## config.mk

```make
export PLATFORM = asap7
export DESIGN_NAME = usb_tx_sequencer
export DESIGN_NICKNAME = d
export VERILOG_FILES = /design/src/rtl/usb_tx_sequencer.sv
export SDC_FILE = /design/constraint.sdc
export NUM_CORES = 1
export LEC_CHECK = 0
export BUFFER_PORTS_ARGS = -buffer_cell BUFx2_ASAP7_75t_R
export CAP_MARGIN = 5
export CORE_UTILIZATION = 51
export CORNER = TC
export CTS_CLUSTER_SIZE = 8
export DETAILED_ROUTE_END_ITERATION = 10
export PLACE_DENSITY = 0.88
export SLEW_MARGIN = 10
export SYNTH_ARGS = -nofsm -noshare
export SYNTH_HDL_FRONTEND = slang
export SYNTH_SLANG_ARGS = --single-unit
```

## constraint.sdc

```tcl
# times in ps, capacitances in fF
create_clock -name clk -period 250 [get_ports clk]
set_input_delay 25 -clock clk [delete_from_list [all_inputs] [get_ports clk]]
set_output_delay 25 -clock clk [all_outputs]
set_load 5 [all_outputs]
```

## src/rtl/usb_tx_sequencer.sv

```systemverilog
`default_nettype none
// ============================================================================
// Module   : usb_tx_sequencer
// Purpose  : Transmit scheduler in front of the bit-stuffer. Picks one of the
//            handshake/token/data sources, shifts the packet out LSB-first
//            with its type code, waits for the stuffer to drain, then drives
//            EOP and an inter-packet gap before the next grant.
// Revision : 1.0 - initial release
// ============================================================================
module usb_tx_sequencer #(
  parameter int EOP_CYCLES    = 2,
  parameter int GAP_CYCLES    = 2,
  parameter int DRAIN_TIMEOUT = 31
) (
  input  logic        clk,
  input  logic        rst_b,
  input  logic [2:0]  req,
  input  logic [15:0] pkt_hs,
  input  logic [31:0] pkt_tok,
  input  logic [95:0] pkt_data,
  input  logic        abort,
  output logic [2:0]  ack,
  output logic        stf_bit,
  output logic [1:0]  stf_type,
  input  logic [1:0]  stf_busy,
  input  logic [5:0]  stf_stuffed,
  output logic        eop,
  output logic        done,
  output logic [5:0]  last_stuffed,
  output logic        err_timeout
);

  localparam logic [2:0] S_IDLE  = 3'd0;
  localparam logic [2:0] S_SEND  = 3'd1;
  localparam logic [2:0] S_DRAIN = 3'd2;
  localparam logic [2:0] S_EOP   = 3'd3;
  localparam logic [2:0] S_GAP   = 3'd4;

  localparam logic [1:0] c_type_idle = 2'b00;
  localparam logic [1:0] c_type_tok  = 2'b01;
  localparam logic [1:0] c_type_data = 2'b10;
  localparam logic [1:0] c_type_hs   = 2'b11;

  localparam logic [4:0] c_timeout    = 5'(DRAIN_TIMEOUT);
  localparam logic [4:0] c_timeout_m1 = 5'(DRAIN_TIMEOUT - 1);
  localparam logic [7:0] c_eop_last   = 8'(EOP_CYCLES - 1);
  localparam logic [7:0] c_gap_last   = 8'(GAP_CYCLES - 1);

  logic [2:0]  r_state;
  logic [95:0] r_sreg;
  logic [6:0]  r_bitcnt;
  logic [1:0]  r_type;
  logic [4:0]  r_timer;
  logic [7:0]  r_tcnt;
  logic        r_done;
  logic [5:0]  r_last_stuffed;
  logic        r_err;

  logic [2:0]  w_grant;
  logic [95:0] w_pkt;
  logic [6:0]  w_len_m1;
  logic [1:0]  w_type;

  // Fixed-priority selection: handshake beats token beats data.
  always_comb begin
    w_grant  = 3'b000;
    w_pkt    = '0;
    w_len_m1 = 7'd0;
    w_type   = c_type_idle;
    if (req[0]) begin
      w_grant  = 3'b001;
      w_pkt    = {80'd0, pkt_hs};
      w_len_m1 = 7'd15;
      w_type   = c_type_hs;
    end else if (req[1]) begin
      w_grant  = 3'b010;
      w_pkt    = {64'd0, pkt_tok};
      w_len_m1 = 7'd31;
      w_type   = c_type_tok;
    end else if (req[2]) begin
      w_grant  = 3'b100;
      w_pkt    = pkt_data;
      w_len_m1 = 7'd95;
      w_type   = c_type_data;
    end
  end

  // Grant is only offered from IDLE; rst_b gating keeps ack quiet during reset.
  assign ack          = (rst_b && (r_state == S_IDLE)) ? w_grant : 3'b000;
  assign stf_bit      = (r_state == S_SEND) ? r_sreg[0] : 1'b0;
  assign stf_type     = (r_state == S_SEND) ? r_type : c_type_idle;
  assign eop          = (r_state == S_EOP);
  assign done         = r_done;
  assign last_stuffed = r_last_stuffed;
  assign err_timeout  = r_err;

  // Packet sequencing FSM with shift register, bit counter and phase timers.
  always_ff @(posedge clk or negedge rst_b) begin
    if (!rst_b) begin
      r_state        <= S_IDLE;
      r_sreg         <= '0;
      r_bitcnt       <= 7'd0;
      r_type         <= c_type_idle;
      r_timer        <= 5'd0;
      r_tcnt         <= 8'd0;
      r_done         <= 1'b0;
      r_last_stuffed <= 6'd0;
      r_err          <= 1'b0;
    end else begin
      r_done <= 1'b0;
      case (r_state)
        S_IDLE: begin
          if (w_grant != 3'b000) begin
            r_sreg   <= w_pkt;
            r_bitcnt <= w_len_m1;
            r_type   <= w_type;
            r_timer  <= 5'd0;
            r_err    <= 1'b0;
            r_state  <= S_SEND;
          end
        end
        S_SEND: begin
          r_sreg <= {1'b0, r_sreg[95:1]};
          if (r_bitcnt != 7'd0) begin
            r_bitcnt <= r_bitcnt - 7'd1;
          end
          // Abort takes precedence over the final-bit transition.
          if (abort) begin
            r_tcnt  <= 8'd0;
            r_state <= S_GAP;
          end else if (r_bitcnt == 7'd0) begin
            r_state <= S_DRAIN;
          end
        end
        S_DRAIN: begin
          if (abort) begin
            r_tcnt  <= 8'd0;
            r_state <= S_GAP;
          end else if (stf_busy == 2'b00) begin
            r_last_stuffed <= stf_stuffed;
            r_tcnt         <= 8'd0;
            r_state        <= S_EOP;
          end else begin
            if (r_timer != c_timeout) begin
              r_timer <= r_timer + 5'd1;
            end
            // The increment in this cycle reaches the limit: give up waiting.
            if (r_timer >= c_timeout_m1) begin
              r_err          <= 1'b1;
              r_last_stuffed <= stf_stuffed;
              r_tcnt         <= 8'd0;
              r_state        <= S_EOP;
            end
          end
        end
        S_EOP: begin
          if (r_tcnt == c_eop_last) begin
            r_done  <= 1'b1;
            r_tcnt  <= 8'd0;
            r_state <= S_GAP;
          end else begin
            r_tcnt <= r_tcnt + 8'd1;
          end
        end
        S_GAP: begin
          if (r_tcnt == c_gap_last) begin
            r_state <= S_IDLE;
          end else begin
            r_tcnt <= r_tcnt + 8'd1;
          end
        end
        default: r_state <= S_IDLE;
      endcase
    end
  end

endmodule
`default_nettype wire

```

== After elaboration in Yosys (flattened, before gate mapping) ==
Index checks and enable logic that the tools add are counted.

* Add/sub/neg operators: 3
* $lt $le $gt $ge: 1
* Eq/ne operators: 18
* Multiplexer cells: 50
* Bitwise logic cells: 1
* Reduce and logical (&&, ||, !) cells: 18

{| class="wikitable"
|+ Operators with widths
! kind !! count
|-
| $mux 96 || 4
|-
| $pmux 96 s2 || 1
|-
| $mux 8 || 6
|-
| $mux 3 || 12
|-
| $mux 7 || 5
|-
| $pmux 8 s4 || 1
|-
| $mux 5 || 4
|-
| $pmux 3 s5 || 1
|-
| $reduce_and 5->1 || 3
|-
| $ne 2x2->1 const B || 7
|-
| $pmux 7 s2 || 1
|-
| $mux 6 || 2
|-
| $pmux 5 s2 || 1
|-
| $add 8x1->8 const B || 1
|-
| $eq 8x1->1 const B || 1
|-
| $mux 2 || 4
|-
| $logic_not 7->1 || 1
|-
| $mux 1 || 7
|-
| $reduce_bool 7->1 || 1
|-
| $sub 7x1->7 const B || 1
|-
| $eq 3x2->1 const B || 2
|-
| $ne 2x1->1 const B || 3
|-
| $reduce_and 3->1 || 2
|-
| $reduce_bool 2->1 || 3
|-
| other kinds (16) || 17
|}

* Register bits after elaboration: 129
* Word-level logic and storage cells: 100

== Depth between registers and ports, before layout ==
Gate-level depths: netlist (run 1).

* Word-level depth: 6
* Depth in mapped cells: 9

== Worst setup path after synthesis (run 1) ==
No wires, ideal clock.

* Kind: reg-to-reg
* Start point: reg r_timer[3]
* End point: reg r_tcnt[5]
* Arrival time: 279.3 ps
* Path slack: -37.8 ps
* Stages on the path, launching flop included: 7
* Buffers on the path: 1
* Clock period less this slack: 287.8 ps
* Cell sequence: DFFASRHQNx1 OR4x1 OA211x2 OA211x2 BUFx6f OR2x2 OA211x2

* Cells in the longest elaborated chain, start to end: 3

{| class="wikitable"
|+ Ends and longest elaborated chain
! what !! RTL line !! RTL
|-
| from (decl) || 53 || <nowiki>logic [4:0] r_timer;</nowiki>
|-
| from (signal assigned) || 145 || <nowiki>r_timer <= r_timer + 5'd1;</nowiki>
|-
| $ge 5x5->1 || 148 || <nowiki>if (r_timer >= c_timeout_m1) begin</nowiki>
|-
| $ne 4x4->1 (no source line) || - ||
|-
| $reduce_and 4->1 (no source line) || - ||
|-
| to (signal assigned) || 162 || <nowiki>r_tcnt <= r_tcnt + 8'd1;</nowiki>
|-
| to (signal assigned) || 169 || <nowiki>r_tcnt <= r_tcnt + 8'd1;</nowiki>
|-
| to (decl) || 54 || <nowiki>logic [7:0] r_tcnt;</nowiki>
|}

Every way passes these cells.
A chain may end at the register's enable or synchronous reset.

== Worst setup path after layout (run 1) ==
* Start point: reg r_state[0]
* End point: out stf_type[0]

* Cells in the longest elaborated chain, start to end: 2

{| class="wikitable"
|+ Ends and longest elaborated chain
! what !! RTL line !! RTL
|-
| from (decl) || 49 || <nowiki>logic [2:0] r_state;</nowiki>
|-
| from (signal assigned) || 100 || <nowiki>r_state <= S_IDLE;</nowiki>
|-
| from (signal assigned) || 119 || <nowiki>r_state <= S_SEND;</nowiki>
|-
| from (signal assigned) || 130 || <nowiki>r_state <= S_GAP;</nowiki>
|-
| $eq 3x1->1 || 91 || <nowiki>assign stf_type = (r_state == S_SEND) ? r_type : c_type_idle;</nowiki>
|-
| $mux 2 || 91 ||
|-
| to (decl) || 24 || <nowiki>output logic [1:0] stf_type,</nowiki>
|}

Every way passes these cells.

==> impl_results.md, run 1 <==
- Routed M4 length: about 390 um
- Outcome: finished with violations
- Remaining global-route overflow: 0
- Fin crit share: 129%
- Count of nets left with antenna violations after detail routing: 0
- Data arrival time at the worst-slack endpoint: 299 ps
- Number of distinct library cells after synthesis: 30
- Remaining design rule violation count: 0
- Largest net degree at the start of global routing: 100
- Top fanout value on the critical path: 3
- Worst stage delay on the critical path: 61 ps
- DR iter-0 viols: between 300 and 400
- Relative slew margins: between 30% and 40%
- Total power density per cell area: roughly 30000 nW/um2
- Worst Setup Slack, final: -73.5 ps
- Post-synthesis sequential element count: 129
- Cell family with the largest share of critical-path delay: buffers and inverters
- Type of the worst setup path: register to primary output
- Count of input and output buffers: 172
- Number of buffer and inverter instances along the worst setup path: 5
- Cell with the most instances after synthesis: DFFASRHQNx1_ASAP7_75t_R
- Number of global-route vias before repair: between 9000 and 10000
- Post-layout nets: 1406
- Reported leakage power: between 100 and 150 nW
- Via density: 7.30
- Wire length of the first global-routing pass: 4290 um
- Number of antenna cells inserted: 0
- Wirelength, routed: 2960 um
- Length of the first detailed-routing pass in iterations: 5
- Final Hold Vio Count: 0
- Xor and xnor area share after synthesis: 0%
- Min cycle time layout: 324 ps
- Setup skew after layout: 7.77 ps
- Register area share after synthesis: 45.3%
- Fmax: roughly 3000 MHz
- Cell repeated most along the worst path: BUFx6f_ASAP7_75t_R
- Critical Path Source Type: register
- Primary flip-flop cell chosen by synthesis mapping: DFFASRHQNx1_ASAP7_75t_R
- Average cell area after synthesis: 0.142 um2
- Share of cells above drive strength 1: between 40% and 50%
- DIE WIDTH: ~17 um
- Buffer depth of the longest clock path: 2
- Setup violations, final: 133
- Count of pins on the block boundary: 173
- Clock root buffer: BUFx4_ASAP7_75t_R
- Last weighted congestion value of the routability-driven placer: 0.561
- Min Hold Slack: about 5.7 ps
- Internal reg-to-reg setup slack: -62 ps
- Max-cap violations: 0
- Synth cell count leaders: DFFASRHQNx1_ASAP7_75t_R, INVx1_ASAP7_75t_R, OA211x2_ASAP7_75t_R, OR3x1_ASAP7_75t_R, AOI21x1_ASAP7_75t_R
- GRT Resource Usage Total: 11.8%
- Num Clock Sinks: 129
- CTS tree: built
- M3 layer wire length in the routed design: 1540 um
- Setup repair after global routing missed its margin: true
- Insertion delay to the later sink of the worst-skew pair: between 80 and 90 ps
- Combined area of all synthesized cells: 108 um2
- Final sum of negative setup slack: -5022 ps
- Area growth, synth to finish: 44.0%
- Half-perimeter wire length after detailed placement: ~1700 um
- Row count: 53
- Ys Warns: 1
- Total chip power: roughly 4.7 mW
- Violated checks: negative setup slack
- Share of synthesized cell area in and, or, nand and nor gates: between 10% and 20%
- Adder-cell share of the synthesized area: 0.122%
- Cells after DPL: ~1200
- Maximum level of the CTS H-tree: 4
- Critical Path, Cell by Cell: BUFx3 -> BUFx6f -> OR3x1 -> BUFx6f -> BUFx12f -> NOR2x2 -> BUFx6f
- Clock slew seen by the registers of the worst setup and hold paths: 15 ps
- Area leader, netlist: DFFASRHQNx1_ASAP7_75t_R
- Transition at the pin with the smallest max-transition slack: 199 ps
- Cts bufs inserted: 17
- Starting density of the core: 52.1%
- Master of the slowest instance on the critical path: DFFASRHQNx1_ASAP7_75t_R
- Vias: 9979
- Synth area leaders: DFFASRHQNx1_ASAP7_75t_R, OA211x2_ASAP7_75t_R, AOI21x1_ASAP7_75t_R, AO221x1_ASAP7_75t_R, OR3x1_ASAP7_75t_R
- Worst IR Drop VDD: 11.1 mV
- Mean routed wirelength per cell: between 2 and 2.5 um
- Sum of routed wire segments on M2: about 860 um
- Non-filler instance count after layout: approximately 1400
- Die area: 274 um2
- Count of mapped cells out of synthesis: 760
- Dominant combinational cell family by area after synthesis: compound AO/OA/AOI/OAI gates
- Crit. End Element: primary output
- Worst hold path type: primary input to register
- Complex-gate fraction of the synthesized area: 31.0%
- Data required time of the critical path: approximately 230 ps
- Die height: 16.5 um
- Async SR Flop Fraction: 100%
- Post-synth top area share: 45.3%
- Count of final max-slew check failures: 0
- Placeable core region: 207 um2
## registers in the layout (all words and copies together), names as in the netlist
| name | cells |
|---|---|
| r_type | 2 |
| last_stuffed | 6 |
| r_bitcnt | 7 |
| r_tcnt | 8 |
| r_state | 3 |
| done | 1 |
| err_timeout | 1 |
| r_timer | 5 |
| r_sreg | 96 |
## layout by cell type (no fill, tap or decap), types with 3 or more instances in the layout
cell type and count:
OR5x1_ASAP7_75t_R 3, BUFx10_ASAP7_75t_R 20, AND3x4_ASAP7_75t_R 3, BUFx2_ASAP7_75t_R 273, INVx4_ASAP7_75t_R 5, OA211x2_ASAP7_75t_R 99, DFFASRHQNx1_ASAP7_75t_R 129, OR2x2_ASAP7_75t_R 4
INVx5_ASAP7_75t_R 4, OA21x2_ASAP7_75t_R 13, BUFx6f_ASAP7_75t_R 36, AND2x4_ASAP7_75t_R 5, OR4x1_ASAP7_75t_R 8, BUFx3_ASAP7_75t_R 70, NOR2x2_ASAP7_75t_R 7, AO32x1_ASAP7_75t_R 7
TIEHIx1_ASAP7_75t_R 129, INVx1_ASAP7_75t_R 123, AND3x1_ASAP7_75t_R 9, BUFx12f_ASAP7_75t_R 20, OR3x1_ASAP7_75t_R 75, AND4x1_ASAP7_75t_R 5, AND2x2_ASAP7_75t_R 8, AO221x1_ASAP7_75t_R 48
BUFx8_ASAP7_75t_R 3, NOR2x1_ASAP7_75t_R 9, NAND2x1_ASAP7_75t_R 11, AO21x1_ASAP7_75t_R 33, AOI21x1_ASAP7_75t_R 70, NOR3x1_ASAP7_75t_R 4, OAI21x1_ASAP7_75t_R 6
## power by group
group	switching (mW)	internal (mW)	total [mW]
clock network	0.267	0.378	0.646
logic	1.28	1.52	2.80
registers	0.187	1.04	1.22
## path summary, 6_finish.rpt
path,start,to,cells past startpoint
max reg2reg,r_state[0],r_state[2],9
min in group asynchronous,rst_b,r_state[2],5
min reg2reg,r_sreg[93],r_sreg[92],1
max in group asynchronous,rst_b,r_sreg[52],5
min,req[2],r_type[1],5
max,r_state[0],stf_type[0],7
## metal layers
metal,global-route usage [%],vias up,share of wire [%]
M7,0,-,0
M3,24.9,976,52
M5,4.65,2,5.7
M6,0,0,0.034
M2,25.3,5240,29
M1,-,3586,-
M4,3.11,175,13
## layout make-up
class                           instances  area (um2)
Fill cell                             828        51.8
Multi-Input combinational cell        441        49.1
Sequential cell                       129        48.9
Timing Repair Buffer                  403        37.6
Inverter                              127        5.69
Tie cell                              129        5.64
Clock buffer                           23        4.40
Tap cell                              106        3.09
Clock inverter                          9       0.846
## cells by family after synthesis
logic type / count (synthesis)
DFF: 129
other: 1
adders and majority gates: 1
and+or+nand+nor: 154
buffers and inverters: 192
AOI/OAI and AO/OA: 283
## worst reg2reg max path, stage delays in order, from the launching register on
cell,delay (ps)
DFFASRHQNx1_ASAP7_75t_R,61
BUFx3_ASAP7_75t_R,26
BUFx6f_ASAP7_75t_R,18
OR3x1_ASAP7_75t_R,36
BUFx6f_ASAP7_75t_R,24
BUFx3_ASAP7_75t_R,18
BUFx6f_ASAP7_75t_R,19
OR3x1_ASAP7_75t_R,32
OA211x2_ASAP7_75t_R,41
AO32x1_ASAP7_75t_R,33
## metrics by stage
step | cell area, um2 | utilization, % | worst slack, ps
after floorplan | 114 | - | -37.1
after global placement | 131 | 63.3 | -24.8
after detailed placement | 131 | 63.3 | -30.7
after CTS | 148 | 71.5 | -70.8
after global routing | 155 | 75.0 | -83.6
final | 155 | 75.0 | -73.5
## repair_timing
item | in CTS | in global routing
gates resized for setup | 47 | 78
setup endpoints to repair | 126 | 133
hold buffers | 105 | 2
gates cloned | 7 | 11
setup buffers | 13 | 22
endpoints found under the hold margin | 118 | 5
pin swaps | 12 | 39
No activity file was read; power rests on OpenSTA's default activity.
==> run 2, diff against run 1 <==
--- a/config.mk
+++ b/config.mk
@@ -7,11 +7,11 @@
 export LEC_CHECK = 0
 export BUFFER_PORTS_ARGS = -buffer_cell BUFx2_ASAP7_75t_R
 export CAP_MARGIN = 5
-export CORE_UTILIZATION = 51
+export CORE_UTILIZATION = 61
 export CORNER = TC
 export CTS_CLUSTER_SIZE = 8
 export DETAILED_ROUTE_END_ITERATION = 10
-export PLACE_DENSITY = 0.88
+export PLACE_DENSITY = 0.95
 export SLEW_MARGIN = 10
 export SYNTH_ARGS = -nofsm -noshare
 export SYNTH_HDL_FRONTEND = slang
==> constraint.sdc (replaced) <==
# times in ps, capacitances in fF
create_clock -name clk -period 380 [get_ports clk]
set_input_delay 38 -clock clk [delete_from_list [all_inputs] [get_ports clk]]
set_output_delay 38 -clock clk [all_outputs]
set_load 5 [all_outputs]
==> run 2 against run 1 <==
- the run now ends clean
- sequential share of layout area grew 5.7 points
- routed wire length shrank 22%
- critical path depth shrank 2
- clock power shrank 35%
- core utilization grew 1.7 points
- largest cell class is now registers
- cell count shrank 16%
- clock-buffer cell count grew 6
==> impl_results.md, run 2 (synthesis gave the netlist of run 1 again) <==
- Outcome: finished, final reports clean
- Maximum level of the CTS H-tree: 4 (unchanged)
- Relative slew margins: 28.2% (-9.5 points)
- Reg-to-reg critical path endpoint: r_sreg[6]
- Min cycle time layout: 360 ps
- Total chip power: 2.51 mW (-46%)
- Post-Route Utilization: 76.6% (+1.7 points)
- DR iter-0 viols: 430 (+12%)
- Starting density of the core: 62.9% (+11 points)
- Clock slew seen by the registers of the worst setup and hold paths: 14 ps (about the same)
- Half-perimeter wire length after detailed placement: 1610 um (-7.1%)
- Internal reg-to-reg setup slack: 28 ps (+90 ps)
- Via density: 7.61 (+4.2%)
- Worst IR Drop VDD: 7.28 mV (-34%)
- Number of global-route vias before repair: 7972 (-12%)
- Area growth, synth to finish: 21.8%
- Clock root buffer: BUFx4_ASAP7_75t_R
- Share of cells above drive strength 1: 34.7% (-12 points)
- Transition at the pin with the smallest max-transition slack: 230 ps (+30.4 ps)
- Combinational group share of total power: 50.8% (-9.2 points)
- Vias: 8771 (-12%)
- Max reg flops: 96 (unchanged)
- Die height: 15.3 um (-7.5%)
- Largest register by flop count: r_sreg
- Crit. End Element: primary output
- Sequential power share: 32.5% (+6.3 points)
- Top fanout value on the critical path: 49 (+46)
- Count of input and output buffers: 172 (unchanged)
- Cts bufs inserted: 17 (unchanged)
- Fmax: 2770 MHz
- Critical Path End: stf_bit
- Setup repair after global routing missed its margin: false
- Number of antenna cells inserted: 0 (unchanged)
- Final Hold Vio Count: 0 (unchanged)
- Setup skew after layout: 6.02 ps (-1.75 ps)
- Buffer depth of the longest clock path: 2 (unchanged)
- Setup violations, final: 0 (-100%)
- Remaining design rule violation count: 0 (unchanged)
- Max-cap violations: 0 (unchanged)
- Int Power: 1.55 mW (-47%)
- Row count: 48 (-9.4%)
- Fin crit share: 94.8%
- CP Launch Point: r_state[0]
- Net Sw Frac: 38.4% (+1.3 points)
- Wirelength, routed: 2310 um (-22%)
- Mean routed wirelength per cell: 2.00 um (-7.7%)
- Total power density per cell area: 19100 nW/um2 (-37%)
- Type of the worst setup path: register to primary output
- Insertion delay to the later sink of the worst-skew pair: 84 ps (-3 ps)
- Data required time of the critical path: 342 ps (+117 ps)
- Count of nets left with antenna violations after detail routing: 0 (unchanged)
- Length of the first detailed-routing pass in iterations: 4 (-1)
- M3 layer wire length in the routed design: 1120 um (-27%)
- FF-to-FF path depth: 6 (-3)
- Data arrival time at the worst-slack endpoint: 322 ps (+24 ps)
- Sum of routed wire segments on M2: 685 um (-21%)
- Part of the power in the clock network: 16.7% (+2.9 points)
- Wire length of the first global-routing pass: 3660 um (-15%)
- Remaining global-route overflow: 0 (unchanged)
- Total net switching power: 0.962 mW (-44%)
- Largest registers: r_sreg x96, r_tcnt x8, r_bitcnt x7
- Count of final max-slew check failures: 0 (unchanged)
- Last weighted congestion value of the routability-driven placer: 0.559 (-0.45%)
- Num Clock Sinks: 129 (unchanged)
- GRT Resource Usage Total: 12.0% (+0.20 points)
- Largest net degree at the start of global routing: 130 (+30%)
- Count of pins on the block boundary: 173 (unchanged)
- Routed M4 length: 313 um (-19%)
- Critical Path Source Type: register
- Reported leakage power: 84.6 nW (-30%)
- Fill cell total of the finished layout: 806 (-2.7%)
- Die area: 234 um2 (-14%)
- Worst hold path type: primary input to register
- Final sum of negative setup slack: 0 ps (+5022 ps)
- Most frequent standard cell in the layout excluding fill and tap cells: BUFx2_ASAP7_75t_R
- Post-layout nets: 1203 (-14%)
- CTS tree: built
- Placeable core region: 171 um2 (-17%)
- Origin of the critical flop-to-flop path: r_state[0]
- DIE WIDTH: 15.3 um (-7.5%)
- Highest-count cells in the layout ignoring fill and taps: BUFx2_ASAP7_75t_R, DFFASRHQNx1_ASAP7_75t_R, TIEHIx1_ASAP7_75t_R, INVx1_ASAP7_75t_R, OA211x2_ASAP7_75t_R
run 2: cell types whose count changed in the layout (fill, tap and decap cells not counted), moves of 7 or more:
cell | previous run | this run
BUFx12f_ASAP7_75t_R | 20 | 0
BUFx3_ASAP7_75t_R | 70 | 8
BUFx2_ASAP7_75t_R | 273 | 193
NOR2x2_ASAP7_75t_R | 7 | 0
NOR2x1_ASAP7_75t_R | 9 | 16
BUFx6f_ASAP7_75t_R | 36 | 5
run 2: through the flow:
stage | cells | cell area [um2] | hold WS [ps] | setup WS, ps
after floorplan | 888 | 113 | 16.8 | 92.2
after global placement | 1104 | 125 | 55.5 | 55.7
after detailed placement | 1104 | 125 | 56.3 | 48.1
after CTS | 1151 | 131 | 2.67 | 6.09
after global routing | 1153 | 131 | 0.422 | 4.25
final | 1153 | 131 | 4.82 | 19.6
run 2: layout make-up:
type / count / area [um2] / share of cell area [%]
clock buffer: 29 / 5.07 / 3.86
clock inverter: 2 / 0.146 / 0.111
inverter: 127 / 5.60 / 4.26
multi-input combinational: 438 / 47.7 / 36.3
sequential: 129 / 48.9 / 37.2
tap: 96 / 2.80 / 2.13
tie: 129 / 5.64 / 4.29
timing repair buffer: 203 / 15.5 / 11.8
run 2: what timing repair did:
item,CTS,global route
endpoints found under the hold margin,41,1
setup buffers,0,1
hold buffers,16,1
gates resized for setup,1,3
setup endpoints to repair,1,3
run 2: critical path, cell delays in order, from the launching register on:
cell and delay [ps]:
DFFASRHQNx1_ASAP7_75t_R 72, INVx2_ASAP7_75t_R 29, AND3x1_ASAP7_75t_R 34, BUFx6f_ASAP7_75t_R 39
AND2x2_ASAP7_75t_R 32, BUFx2_ASAP7_75t_R 27
run 2: worst min-delay path by stage:
stage	start	endpoint	slack, ps	cells past startpoint
floorplan	rst_b	done	17	0
global placement	r_sreg[65]	r_sreg[64]	55	1
detailed placement	r_sreg[64]	r_sreg[63]	56	1
CTS	pkt_data[53]	r_sreg[53]	3	5
global route	pkt_data[34]	r_sreg[34]	0.4	5
finish	pkt_data[33]	r_sreg[33]	5	5
run 2: per-layer routing:
layer / up-vias / global-route usage (%) / part of all wire [%]
M5: 0 / 5.43 / 8.0
M2: 4615 / 26.5 / 30
M4: 159 / 4.05 / 14
M1: 3173 / - / -
M6: 0 / 0 / 0
M7: - / 0 / 0
M3: 824 / 23.6 / 49
run 2: power groups by stage:
stage                     Combinational [mW]  Sequential (mW)  Clock, mW
after global placement                  1.23            0.818          0
after global routing                    1.33            0.826      0.435
after detailed placement                1.26            0.820          0
after floorplan                         1.20            0.797          0
final                                   1.27            0.816      0.418
after CTS                               1.26            0.815      0.421
==> run 3, diff against run 2 <==
--- a/config.mk
+++ b/config.mk
@@ -7,8 +7,9 @@
 export LEC_CHECK = 0
 export BUFFER_PORTS_ARGS = -buffer_cell BUFx2_ASAP7_75t_R
 export CAP_MARGIN = 5
-export CORE_UTILIZATION = 61
+export CORE_UTILIZATION = 62
 export CORNER = TC
+export CTS_BUF_LIST = BUFx8_ASAP7_75t_R
 export CTS_CLUSTER_SIZE = 8
 export DETAILED_ROUTE_END_ITERATION = 10
 export PLACE_DENSITY = 0.95
==> run 3 against run 2 <==
- the flow now finishes with violations (negative hold slack)
- clock-buffer cell count decreased by 10
- worst setup slack got worse by 8.3 ps
- cell count decreased by 0.69%
- sequential share of layout area increased by 0.43 points
- via count increased by 0.30%
- routed wire length decreased by 1.1%
- critical path type unchanged
- critical endpoint unchanged
- largest power group unchanged
==> impl_results.md, run 3 (synthesis gave the netlist of run 1 again) <==
- Number of global-route vias before repair: 8003 (+0.39%)
- Total chip power: 2.45 mW (-2.3%)
- Relative slew margins: 1.70% (-27 points)
- Max reg flops: 96 (unchanged)
- Insertion delay to the later sink of the worst-skew pair: 63 ps (-21 ps)
- Placeable core region: 170 um2 (-0.82%)
- Via density: 7.68 (+1.0%)
- Count of pins on the block boundary: 173 (unchanged)
- Remaining global-route overflow: 0 (unchanged)
- Fin crit share: 97.0% (+2.2 points)
- Max-cap violations: 0 (unchanged)
- Wire length of the first global-routing pass: 3630 um (-0.60%)
- Critical Path Source Type: register
- Crit. End Element: primary output
- Number of antenna cells inserted: 0 (unchanged)
- Worst IR Drop VDD: 7.79 mV (+6.9%)
- Data arrival time at the worst-slack endpoint: 331 ps (+8 ps)
- Largest registers: r_sreg x96, r_tcnt x8, r_bitcnt x7
- Half-perimeter wire length after detailed placement: 1580 um (-1.8%)
- Fmax: 2710 MHz (-2.2%)
- Cts bufs inserted: 17 (unchanged)
- Final Hold Vio Count: 6 (+6)
- Vias: 8797 (+0.30%)
- Num Clock Sinks: 129 (unchanged)
- Remaining design rule violation count: 0 (unchanged)
- Mean routed wirelength per cell: 1.99 um (-0.39%)
- Setup violations, final: 0 (unchanged)
- Count of final max-slew check failures: 0 (unchanged)
- GRT Resource Usage Total: 12.0% (-0.080 points)
- Reg-to-reg critical path endpoint: r_sreg[42]
- Length of the first detailed-routing pass in iterations: 4 (unchanged)
- Post-layout nets: 1194 (-0.75%)
- Largest register by flop count: r_sreg
- Highest-count cells in the layout ignoring fill and taps: BUFx2_ASAP7_75t_R, DFFASRHQNx1_ASAP7_75t_R, TIEHIx1_ASAP7_75t_R, INVx1_ASAP7_75t_R, OA211x2_ASAP7_75t_R
- Type of the worst setup path: register to primary output
- Top fanout value on the critical path: 53 (+8.2%)
- Count of nets left with antenna violations after detail routing: 0 (unchanged)
- Internal reg-to-reg setup slack: 27 ps (about the same)
- Worst hold path type: primary input to asynchronous set/reset pin
- Master of the slowest instance on the critical path: DFFASRHQNx1_ASAP7_75t_R
- Die height: 15.2 um (-0.71%)
- Min Hold Slack: -4.71 ps (-9.53 ps)
- Last weighted congestion value of the routability-driven placer: 0.565 (+1.2%)
- Maximum level of the CTS H-tree: 4 (unchanged)
- Data required time of the critical path: 342 ps (about the same)
- Starting density of the core: 63.4% (+0.52 points)
- Most frequent standard cell in the layout excluding fill and tap cells: BUFx2_ASAP7_75t_R
- DR iter-0 viols: 424 (-1.4%)
- Count of input and output buffers: 172 (unchanged)
- Clock slew seen by the registers of the worst setup and hold paths: 16 ps (+3 ps)
- Origin of the critical flop-to-flop path: r_state[1]
- Final sum of negative setup slack: 0 ps (unchanged)
- Wirelength, routed: 2280 um (-1.1%)
- Violated checks: negative hold slack
- Total power density per cell area: 18900 nW/um2 (-1.2%)
- Setup repair after global routing missed its margin: false
- Worst stage delay on the critical path: 77 ps (+5 ps)
- Outcome: finished with violations
- Row count: 48 (unchanged)
- Share of cells above drive strength 1: 34.0% (-0.69 points)
- Area growth, synth to finish: 20.5%
- Clock root buffer: BUFx8_ASAP7_75t_R
- Die area: 231 um2 (-1.4%)
- Setup skew after layout: 5.16 ps (-0.857 ps)
- Largest net degree at the start of global routing: 130 (unchanged)
- Critical Path, Cell by Cell: INVx2 -> AND3x1 -> BUFx10 -> AND2x2 -> BUFx2
- Buffer depth of the longest clock path: 2 (unchanged)
- Transition at the pin with the smallest max-transition slack: 315 ps (+84.9 ps)
- CTS tree: built
- FF-to-FF path depth: 5 (-1)
- DIE WIDTH: 15.2 um (-0.71%)
- Min cycle time layout: 369 ps (+8.28 ps)
- Reported leakage power: 82.2 nW (-2.7%)
==> run 3: cell count changes in the layout (fill, tap and decap cells not counted), sizes merged <==
cell / previous run / this run
BUF: 232 / 213
INV: 129 / 140
==> run 3: final cells by class <==
class,instances,area (um2)
tap,96,2.80
timing repair buffer,194,14.9
sequential,129,48.9
clock inverter,13,1.06
multi-input combinational,438,47.7
clock buffer,19,3.32
inverter,127,5.58
tie,129,5.64
fill,828,40.1
==> run 3: report_power, final <==
part / total (mW) / switching, mW / internal (mW)
clock network: 0.348 / 0.164 / 0.184
logic: 1.29 / 0.680 / 0.605
registers: 0.816 / 0.134 / 0.682
==> run 3: how the worst max path moves through the flow <==
stage	from	end	slack, ps	depth (start not counted)
2_1_floorplan	r_timer[3]	r_tcnt[5]	92	6
3_3_place_gp	r_state[1]	r_sreg[71]	60	6
3_5_place_dp	r_state[1]	r_sreg[56]	55	6
4_1_cts	r_state[0]	stf_bit	11	5
5_1_grt	r_state[0]	stf_bit	3	5
6_report	r_state[0]	stf_bit	11	5
==> run 3: layer usage <==
metal  global-route usage [%]  routed length (um)  vias up
M2                       26.7                 698     4603
M1                          -                   -     3156
M3                       23.5                1100      888
M6                          0                   0        0
M4                       3.78                 322      150
M5                       4.92                 155        0
M7                          0                   0        -
==> run 3: metrics by stage <==
stage               setup slack (ps)  std cells  cell area, um2  hold WS, ps  util, %
global placement                60.0       1104             125         55.7     73.4
floorplan                       92.2        888             113         16.8        -
global route                    2.54       1145             130         5.01     76.4
CTS                             11.1       1143             130         11.7     76.3
detailed placement              54.9       1104             125         56.7     73.4
finish                          11.3       1145             130        -4.71     76.4
==> run 3: critical path, delay by kind of cell (launching register included) <==
kind,cells,cell delay (ps)
buffers and inverters,3,96
flip-flops,1,77
AND/OR/NAND/NOR,2,77
==> run 3: repair_timing <==
action                     CTS  global route
hold buffers                 7             0
setup endpoints to repair    1             1
resized for setup            1             0
hold endpoints to repair     7             0
setup buffers                0             2
